File: src/rtl/pwm_step_sequencer.sv
// pwm_step_sequencer: programs one PWM channel (top, cnt, cmp via pwm_d/pwm_sel) and
// steps it through a table of (compare value, duration in periods) entries.
// Build macro PWM_SEQ_LOOP_EN: when defined, the table repeats until stop/rst and done
// pulses on each pass; when undefined, the sequence ends in IDLE after the last entry.
//
// state | meaning
// IDLE  | waiting for an accepted start
// TOP   | writing the latched period value to PWM top
// CNT   | zeroing the PWM counter
// CMP   | writing the current entry's compare value (PWM cnt==0 in this cycle)
// WAIT  | counting period wraps for the current entry
// OFF   | forcing PWM compare to 0 after an abort
module pwm_step_sequencer #(
  parameter int W     = 16,
  parameter int DEPTH = 8,
  parameter int DUR_W = 8,
  parameter int AW    = $clog2(DEPTH)
) (
  input  logic             clk,
  input  logic             rst,
  input  logic             start,
  input  logic             stop,
  input  logic [AW:0]      n_steps,
  input  logic [W-1:0]     cfg_top,
  input  logic             tbl_we,
  input  logic [AW-1:0]    tbl_addr,
  input  logic [W-1:0]     tbl_cmp,
  input  logic [DUR_W-1:0] tbl_dur,
  input  logic [W-1:0]     pwm_cnt,
  input  logic [W-1:0]     pwm_top,
  output logic [W-1:0]     pwm_d,
  output logic [1:0]       pwm_sel,
  output logic             busy,
  output logic             done,
  output logic [AW-1:0]    step_idx
);

`ifdef PWM_SEQ_LOOP_EN
  localparam bit LOOP_EN = 1'b1;
`else
  localparam bit LOOP_EN = 1'b0;
`endif

  typedef enum logic [2:0] {S_IDLE, S_TOP, S_CNT, S_CMP, S_WAIT, S_OFF} state_t;

  state_t           state_q, state_d;
  logic [AW-1:0]    step_idx_q, step_idx_d;
  logic [AW-1:0]    last_idx_q, last_idx_d;
  logic [W-1:0]     top_q, top_d;
  logic [DUR_W-1:0] rem_q, rem_d;
  logic [W-1:0]     tbl_cmp_q [DEPTH];
  logic [W-1:0]     tbl_cmp_d [DEPTH];
  logic [DUR_W-1:0] tbl_dur_q [DEPTH];
  logic [DUR_W-1:0] tbl_dur_d [DEPTH];

  logic [AW:0]      ns_clamp;
  logic [DUR_W-1:0] dur_cur, rem_cur;
  logic             start_ok, in_step, wrap, final_wrap, last_step, seq_end;

  // Shared decode: the duration is read from the table only while in CMP, so a table
  // edit takes effect the next time that entry is loaded.
  always_comb begin
    ns_clamp   = (n_steps > (AW+1)'(DEPTH)) ? (AW+1)'(DEPTH) : n_steps;
    start_ok   = (state_q == S_IDLE) && start && !stop && (n_steps != '0);
    dur_cur    = tbl_dur_q[step_idx_q];
    rem_cur    = (state_q == S_CMP) ? ((dur_cur == '0) ? DUR_W'(1) : dur_cur) : rem_q;
    in_step    = (state_q == S_CMP) || (state_q == S_WAIT);
    wrap       = in_step && (pwm_cnt >= pwm_top);
    final_wrap = wrap && (rem_cur == DUR_W'(1));
    last_step  = (step_idx_q == last_idx_q);
    seq_end    = final_wrap && last_step && !stop;
  end

  // State register.
  always_ff @(posedge clk or posedge rst) begin
    if (rst) state_q <= S_IDLE;
    else     state_q <= state_d;
  end

  // Next-state logic; stop overrides everything outside IDLE.
  always_comb begin
    state_d = state_q;
    case (state_q)
      S_IDLE: if (start_ok) state_d = S_TOP;
      S_TOP:  state_d = S_CNT;
      S_CNT:  state_d = S_CMP;
      S_CMP, S_WAIT: begin
        if (final_wrap) state_d = (last_step && !LOOP_EN) ? S_IDLE : S_CMP;
        else            state_d = S_WAIT;
      end
      S_OFF:  state_d = S_IDLE;
      default: state_d = S_IDLE;
    endcase
    if (stop && (state_q != S_IDLE)) state_d = S_OFF;
  end

  // Sequencing datapath: step index, latched config and the wrap down-counter.
  always_comb begin
    step_idx_d = step_idx_q;
    last_idx_d = last_idx_q;
    top_d      = top_q;
    rem_d      = rem_q;
    if (start_ok) begin
      step_idx_d = '0;
      last_idx_d = AW'(ns_clamp - (AW+1)'(1));
      top_d      = cfg_top;
    end
    if (in_step && !stop) begin
      rem_d = wrap ? (rem_cur - DUR_W'(1)) : rem_cur;
      if (final_wrap) begin
        if (!last_step)   step_idx_d = step_idx_q + 1'b1;
        else if (LOOP_EN) step_idx_d = '0;
      end
    end
  end

  // Step table write port; always accepted regardless of state.
  always_comb begin
    tbl_cmp_d = tbl_cmp_q;
    tbl_dur_d = tbl_dur_q;
    if (tbl_we) begin
      tbl_cmp_d[tbl_addr] = tbl_cmp;
      tbl_dur_d[tbl_addr] = tbl_dur;
    end
  end

  // Datapath and table registers.
  always_ff @(posedge clk or posedge rst) begin
    if (rst) begin
      step_idx_q <= '0;
      last_idx_q <= '0;
      top_q      <= '0;
      rem_q      <= '0;
      for (int i = 0; i < DEPTH; i++) begin
        tbl_cmp_q[i] <= '0;
        tbl_dur_q[i] <= '0;
      end
    end else begin
      step_idx_q <= step_idx_d;
      last_idx_q <= last_idx_d;
      top_q      <= top_d;
      rem_q      <= rem_d;
      tbl_cmp_q  <= tbl_cmp_d;
      tbl_dur_q  <= tbl_dur_d;
    end
  end

`ifdef PWM_SEQ_LOOP_EN
  // Looping: done marks the wrap that restarts the table, so it is combinational.
  always_comb done = seq_end;
`else
  logic done_q, done_d;

  // One-shot: done is the first IDLE cycle after the last entry's final wrap.
  always_comb done_d = seq_end;

  // Completion flag register.
  always_ff @(posedge clk or posedge rst) begin
    if (rst) done_q <= 1'b0;
    else     done_q <= done_d;
  end

  always_comb done = done_q;
`endif

  // Moore output decode of the PWM write port and status.
  always_comb begin
    pwm_sel = 2'd0;
    pwm_d   = '0;
    case (state_q)
      S_TOP: begin pwm_sel = 2'd2; pwm_d = top_q; end
      S_CNT: begin pwm_sel = 2'd3; pwm_d = '0; end
      S_CMP: begin pwm_sel = 2'd1; pwm_d = tbl_cmp_q[step_idx_q]; end
      S_OFF: begin pwm_sel = 2'd1; pwm_d = '0; end
      default: ;
    endcase
    busy     = (state_q != S_IDLE);
    step_idx = step_idx_q;
  end

endmodule

File: config.mk
export PLATFORM = ihp-sg13g2
export DESIGN_NAME = pwm_step_sequencer
export DESIGN_NICKNAME = d
export VERILOG_FILES = /design/src/rtl/pwm_step_sequencer.sv
export SDC_FILE = /design/constraint.sdc
export NUM_CORES = 1
export LEC_CHECK = 0
export ABC_AREA = 1
export BUFFER_PORTS_ARGS = -buffer_cell sg13g2_buf_2
export CORE_ASPECT_RATIO = 1.1
export CORE_UTILIZATION = 50
export DETAILED_ROUTE_END_ITERATION = 12
export PLACE_DENSITY_LB_ADDON = 0.2
export SYNTH_ARGS = -nofsm -noshare
export SYNTH_HDL_FRONTEND = slang
export SYNTH_SLANG_ARGS = --single-unit
File: constraint.sdc
create_clock -name clk -period 4.6 [get_ports clk]
set_input_delay 0.46 -clock clk [delete_from_list [all_inputs] [get_ports clk]]
set_output_delay 0.46 -clock clk [all_outputs]
set_load 0.005 [all_outputs]
==> run_results.csv, run 1 <==
group,metric,value,unit
yosys,syn_nets,1387,
timing,drv_fanout,0,
clock_network,clkLatencyLatePin,0.29,ns
clock_network,cts-htree-levels,3,
timing,rsz0062_at_grt,"false",
clock_network,cts_resized,0,
yosys,ys_types,31,
grt,grt_max_degree,9,
flow_run,drv_cap,0,
layout,fin_area,0.0232,sq mm
clock_network,cts_buffer_depth,3,
pwr,irDropWorstVdd,0.00622,V
clock_network,cts_buffers,38,
layout,num-nets-final,1600,
setup_path,crit_arrival,2.67,ns
setup_path,crit_path_start,"step_idx[0]",
hold_path,hp-class,"flop to flop",
pwr,combPwrFrac,0.171,
clock_network,clk_pin_slew,0.03,ns
placed_design,placed_area,0.0215,sq mm
grt,first_global_vias,10000,
drt,dr_total_vias,9625,
setup_path,critPathSlowestCell,"buf_1",
layout,drive_above_1_share,0.119,
yosys,synth_area_per_cell,15.6,sq um
timing,fin_crit,2.50,ns
grt,antenna_found_initial,0,
timing,clock.fmax,400,MHz
timing,setup-tns-final,0,ns
clock_network,cts-root-buf,"buf_8",
placed_design,gp_congestion,0.506,
setup_path,cpPeakStageDelay,0.25,ns
timing,setup_viol,0,
setup_path,r2r-end,"step_idx[1]",
grt,grt.overflow.total,0,
yosys,syn_area,0.0203,sq mm
layout,diodes,0,
timing,fin_skew,0.00510,ns
floorplan,core,0.0398,sq mm
pwr,p_sw,1360,uW
pwr,clock_power_share,0.286,
grt,grt_pass1_wl,66600,microns
layout,n_fill_cell,2187,
setup_path,cp-start-kind,"flop",
grt,grt_usage,0.0996,
yosys,synth_warnings,1,
placed_design,numPortBuffers,106,
floorplan,die_w,227,microns
clock_network,cts_tree,"built",
floorplan,die_area,0.0559,sq mm
floorplan,die_h,246,microns
yosys,synth-seq-cells,226,
drt,drc,0,
setup_path,r2r_start,"step_idx[0]",
setup_path,timing.reg2reg.setup_slack,2.10,ns
setup_path,crit_chain,"buf_1 -> buf_1 -> buf_1 -> buf_1 -> a21oi_1 -> nand2_1 -> nand3_1 -> nand2_2 -> nand2_2 -> nand2_2 -> nand2_2 -> nor2_2 -> nand3_1 -> nor2_2 -> nand3_1 -> nor3_2 -> nand3_1 -> nand2_1",
floorplan,io_pins,107,
floorplan,start_util,0.509,
pwr,power_density,267,mW/mm^2
drt,wl_per_cell,27.7,microns
timing,tightest_slew,0.328,ns
placed_design,dp_hpwl,31800,microns
hold_path,hp-start,"tbl_cmp_q[32]",
setup_path,cp_top_family,"simple AND/OR/NAND/NOR gates",
setup_path,crit_type,"flop to flop",
hold_path,worst_hold_path.endpoint,"tbl_cmp_q[32]",
layout,syn_to_final_growth,14.4,%
pwr,internal_power,4820,uW
drt,wl,42100,microns
clock_network,ctsHoldBuffers,0,
pwr,pwr-share-seq,0.543,
layout,fin_util,0.582,
floorplan,fp-row-count,55,
yosys,ys_seq_area_frac,0.546,
timing,finalMaxSlewViolations,0,
drt,vias_per_cell,6.34,
pwr,sw_frac_of_total,0.220,
floorplan,n_tap_cell,0,
drt,antenna_left,0,
hold_path,whs_path_depth,2,
setup_path,rr_worst_depth,18,
drt,detail_route.iter0.violations,603,
drt,drt-pass1-iter-count,5,
timing,relSlewSlack,0.869,
timing,fin_hold_ws,0.284,ns
yosys,syn_inst,1303,
pwr,power_leakage,1.17,uW
clock_network,cts.sinks,226,
setup_path,crit_required,4.77,ns
setup_path,end_kind,"flop",
setup_path,critPathMaxFanout,8,
timing,finalHoldViolations,0,
run_status,status,"completed",
setup_path,path_buf_inv,4,
timing,timing.final.crit_share,0.544,
pwr,p_total,6180,uW
clock_network,cts_setup_buffers,0,
cells by family (layout without fill, tap and decap cells):
logic type	Yosys count	count (layout)	synth area share
xor+xnor	5	5	0.00358
simple gates	581	581	0.234
flops	226	226	0.546
compound gates	319	319	0.147
mux	1	1	0.000895
buf+inv	171	386	0.0679
worst reg2reg max path, stage by stage (launching register included):
cell      delay [ns]
dfrbpq_1        0.20
buf_1           0.25
buf_1           0.23
buf_1           0.21
buf_1           0.20
a21oi_1         0.10
nand2_1         0.04
nand3_1         0.10
nand2_2         0.06
nand2_2         0.05
nand2_2         0.04
nand2_2         0.05
nor2_2          0.10
nand3_1         0.15
nor2_2          0.08
nand3_1         0.19
nor3_2          0.16
nand3_1         0.11
nand2_1         0.05
cells in the final DEF (no fill, tap or decap):
cell type  synthesis  layout
buf_16             3      33
buf_8              8       9
o21ai_1          196     196
a21o_1             2       2
nand3b_1           2       2
a221oi_1           4       4
inv_1             86      86
buf_1             67     145
nand4_1            6       6
nand3_1          110     110
nor2b_1           10      10
inv_8              4       4
nor3_2             1       1
nor2_2             5       5
dfrbpq_1         226     226
mux2_1             1       1
and3_1             1       1
nor3_1             6       6
nor4_1             1       1
nand2_2           15      15
inv_2              1       1
nor2b_2            2       2
buf_2              2     108
and2_1             2       2
xnor2_1            5       5
a22oi_1           27      27
a21oi_2            2       2
nor2_1            79      79
nand2b_1          94      94
a21oi_1           88      88
nand2_1          247     247
through the flow:
step / std cells / setup WS, ns
floorplan: 1303 / 0.108
global placement: 1476 / 2.20
detailed placement: 1476 / 2.14
CTS: 1518 / 2.08
global route: 1518 / 1.79
finish: 1518 / 2.10
power by group through the flow:
stage / combinational, uW / clock [uW] / sequential, uW
detailed placement: 1050 / 0 / 3370
global route: 1200 / 1840 / 3390
global placement: 1030 / 0 / 3370
CTS: 1060 / 1770 / 3360
finish: 1060 / 1770 / 3360
floorplan: 757 / 0 / 3360
layout make-up:
cell class	count	area (sq um)	share of cell area
flip-flops and latches	226	11100	0.477
multi-input cells	906	7830	0.338
inverters	91	548	0.0236
clock buffers	42	1710	0.0737
repair buffers	253	2030	0.0876
worst max-delay path by stage:
stage | to | slack (ns) | cells after the start
2_1_floorplan | done | 0.11 | 1
3_3_place_gp | step_idx[2] | 2.20 | 18
3_5_place_dp | step_idx[2] | 2.14 | 18
4_1_cts | pwm_d[4] | 2.08 | 10
5_1_grt | step_idx[1] | 1.79 | 19
6_report | step_idx[1] | 2.10 | 18
state kept, by name (all words and copies together), names as in the netlist:
name,flops
step_idx,3
done,1
top_q,16
state_q,3
last_idx_q,3
tbl_cmp_q,128
tbl_dur_q,64
rem_q,8
metal layers:
layer   vias up  track usage  wire length, microns
Metal1     4931            -                     -
Metal2     4514        0.236                 20900
Metal3      176        0.166                 19900
Metal4        4      0.00247                  1160
Metal5        -            0                    34
cells in the mapped netlist (all sizes together):
| cell | count | area [sq um] |
|---|---|---|
| a21oi | 90 | 827 |
| xnor2 | 5 | 72.6 |
| nand2b | 94 | 853 |
| a22oi | 27 | 293 |
| and2 | 2 | 18.1 |
| a221oi | 4 | 58.1 |
| nor3 | 7 | 70.8 |
| nor2 | 84 | 628 |
| nor2b | 12 | 116 |
| nor4 | 1 | 10.9 |
| dfrbpq | 226 | 11100 |
| mux2 | 1 | 18.1 |
| nand3b | 2 | 25.4 |
| nand2 | 262 | 1960 |
| and3 | 1 | 12.7 |
| buf | 80 | 829 |
| o21ai | 196 | 1780 |
| nand3 | 110 | 998 |
| a21o | 2 | 25.4 |
| inv | 91 | 548 |
| nand4 | 6 | 65.3 |
Power figures use the tool's default switching activity.
==> run 2: changes to the inputs <==
==> constraint.sdc (replaced) <==
create_clock -name clk -period 2.3 [get_ports clk]
set_input_delay 0.23 -clock clk [delete_from_list [all_inputs] [get_ports clk]]
set_output_delay 0.23 -clock clk [all_outputs]
set_load 0.005 [all_outputs]
==> run 2 against run 1 <==
Net effect:
- via count down 1.1%
- hold slack worse by 0.17 ns
- die area unchanged
- combinational power up 100%
- power up 100%
- sequential power up 100%
- sequential cell count unchanged
- critical path depth down 8
==> run_results.csv, run 2 (synthesis results as in run 1) <==
group,metric,value,unit
run_status,status,"completed",
setup_path,critPathMaxFanout,7,
pwr,p_total,12400,uW
floorplan,core,0.0398,sq mm
clock_network,cts-root-buf,"buf_8",
pwr,combPwrFrac,0.171,
pwr,internal_power,9650,uW
timing,setup_viol,0,
clock_network,cts_buffers,38,
flow_run,drv_cap,0,
drt,wl_metal3,19600,microns
drt,detail_route.iter0.violations,480,
drt,vias_per_cell,6.23,
setup_path,path_buf_inv,5,
placed_design,dp_hpwl,32300,microns
floorplan,start_util,0.509,
grt,first_global_vias,9805,
setup_path,cpPeakStageDelay,0.30,ns
timing,rsz0062_at_grt,"false",
drt,wl_per_cell,27.5,microns
layout,final_common_cell,"nand2_1",
timing,finalHoldViolations,0,
pwr,clock_power_share,0.286,
drt,wl_metal2,20900,microns
drt,wl,42000,microns
layout,syn_to_final_growth,14.9,%
timing,drv_fanout,0,
floorplan,die_w,227,microns
grt,antenna_found_initial,0,
setup_path,crit_arrival,1.87,ns
setup_path,cp-start-kind,"flop",
pwr,power_density,532,mW/mm^2
setup_path,crit_required,2.07,ns
pwr,sw_frac_of_total,0.220,
floorplan,n_tap_cell,0,
timing,finalMaxSlewViolations,0,
clock_network,cts-htree-levels,3,
setup_path,crit_type,"flop to output pin",
layout,diodes,0,
layout,drive_above_1_share,0.124,
floorplan,fp-row-count,55,
clock_network,cts_tree,"built",
timing,relSlewSlack,0.874,
drt,antenna_left,0,
clock_network,cts_buffer_depth,3,
timing,setup-tns-final,0,ns
drt,wl_metal4,1510,microns
drt,drt-pass1-iter-count,5,
pwr,irDropWorstVdd,0.00719,V
placed_design,numPortBuffers,106,
floorplan,io_pins,107,
setup_path,crit_top_cell,"buf_1",
pwr,power_leakage,1.16,uW
timing,tightest_slew,0.315,ns
layout,num-nets-final,1611,
layout,reg.largest.list,"tbl_cmp_q (128), tbl_dur_q (64), top_q (16)",
pwr,p_sw,2720,uW
layout,mostFrequentLayoutCells,"nand2_1, dfrbpq_1, o21ai_1, buf_1, buf_2",
timing,timing.final.crit_share,0.912,
grt,grt.overflow.total,0,
timing,fin_skew,0.00462,ns
layout,largest_reg_flops,128,
floorplan,die_h,246,microns
clock_network,cts.sinks,226,
hold_path,hp-class,"input pin to flop",
floorplan,die_area,0.0559,sq mm
grt,grt_pass1_wl,65200,microns
clock_network,clkLatencyLatePin,0.29,ns
grt,grt_max_degree,9,
grt,grt_usage,0.0978,
drt,drc,0,
clock_network,clk_pin_slew,0.02,ns
setup_path,crit_chain,"inv_8 -> nor2_2 -> buf_1 -> buf_1 -> buf_1 -> a22oi_1 -> nand3_1 -> nand3_1 -> o21ai_1 -> buf_2",
drt,dr_total_vias,9520,
timing,clock.fmax,477,MHz
pwr,pwr-share-seq,0.543,
clock_network,ctsHoldBuffers,0,
setup_path,cp_top_family,"buffers and inverters",
layout,regMostFlops,"tbl_cmp_q",
placed_design,gp_congestion,0.495,
setup_path,end_kind,"output pin",
timing,fin_crit,2.10,ns
setup_path,critPathSlowestCell,"dfrbpq_1",
[run 2: cell count changes in the layout (fill, tap and decap cells not counted), sizes merged]
cell  previous run  this run
buf            295       306
[run 2: metrics by stage]
stage | setup slack [ns] | hold WS [ns] | cells | instance area [sq um] | util
floorplan | 0.668 | 0.266 | 1303 | 20300 | -
global placement | 0.427 | 0.275 | 1484 | 21600 | 0.541
detailed placement | 0.339 | 0.279 | 1484 | 21600 | 0.541
CTS | 0.0880 | 0.0884 | 1526 | 23300 | 0.584
global route | 0.00769 | 0.0845 | 1529 | 23300 | 0.585
finish | 0.203 | 0.116 | 1529 | 23300 | 0.585
[run 2: worst register-to-register path: cells and delay by family (launching register included)]
kind            cells  stage delay (ns)
flops               1             0.20
compound gates      2             0.19
buf+inv             3             0.37
simple gates       10             1.13
[run 2: layout make-up]
cell class	instances	area, sq um
flip-flops and latches	226	11100
clock buffers	42	1710
repair buffers	264	2130
inverters	91	553
fillers	2184	16500
multi-input cells	906	7830
[run 2: final timing paths]
path | start | end | slack [ns] | depth (start not counted)
setup / recovery | step_idx[1] | pwm_d[1] | 0.20 | 10
min in group asynchronous | rst | tbl_dur_q[48] | 0.33 | 3
hold / removal | stop | done | 0.12 | 2
setup reg to reg | step_idx[0] | step_idx[2] | 0.28 | 15
max in group asynchronous | rst | tbl_cmp_q[8] | 1.37 | 5
hold reg to reg | tbl_cmp_q[109] | tbl_cmp_q[109] | 0.28 | 2
[run 2: metal layers]
metal | GRT usage | vias up | part of all wire
Metal3 | 0.162 | 194 | 0.47
Metal4 | 0.00286 | 0 | 0.036
Metal1 | - | 4947 | -
Metal2 | 0.232 | 4379 | 0.50
Metal5 | 0 | - | 0
[run 2: what timing repair did]
action | 4_1_cts | 5_1_grt
endpoints found under the hold margin | 0 | 0
setup buffers | 0 | 3
resized for setup | 0 | 1
endpoints found under the setup margin | 0 | 8
[run 2: power by group through the flow]
stage	clock, uW	combinational, uW	sequential (uW)
final	3540	2120	6720
after global placement	0	2060	6750
after global routing	3690	2390	6790
after floorplan	0	1510	6660
after detailed placement	0	2100	6760
after CTS	3550	2120	6720
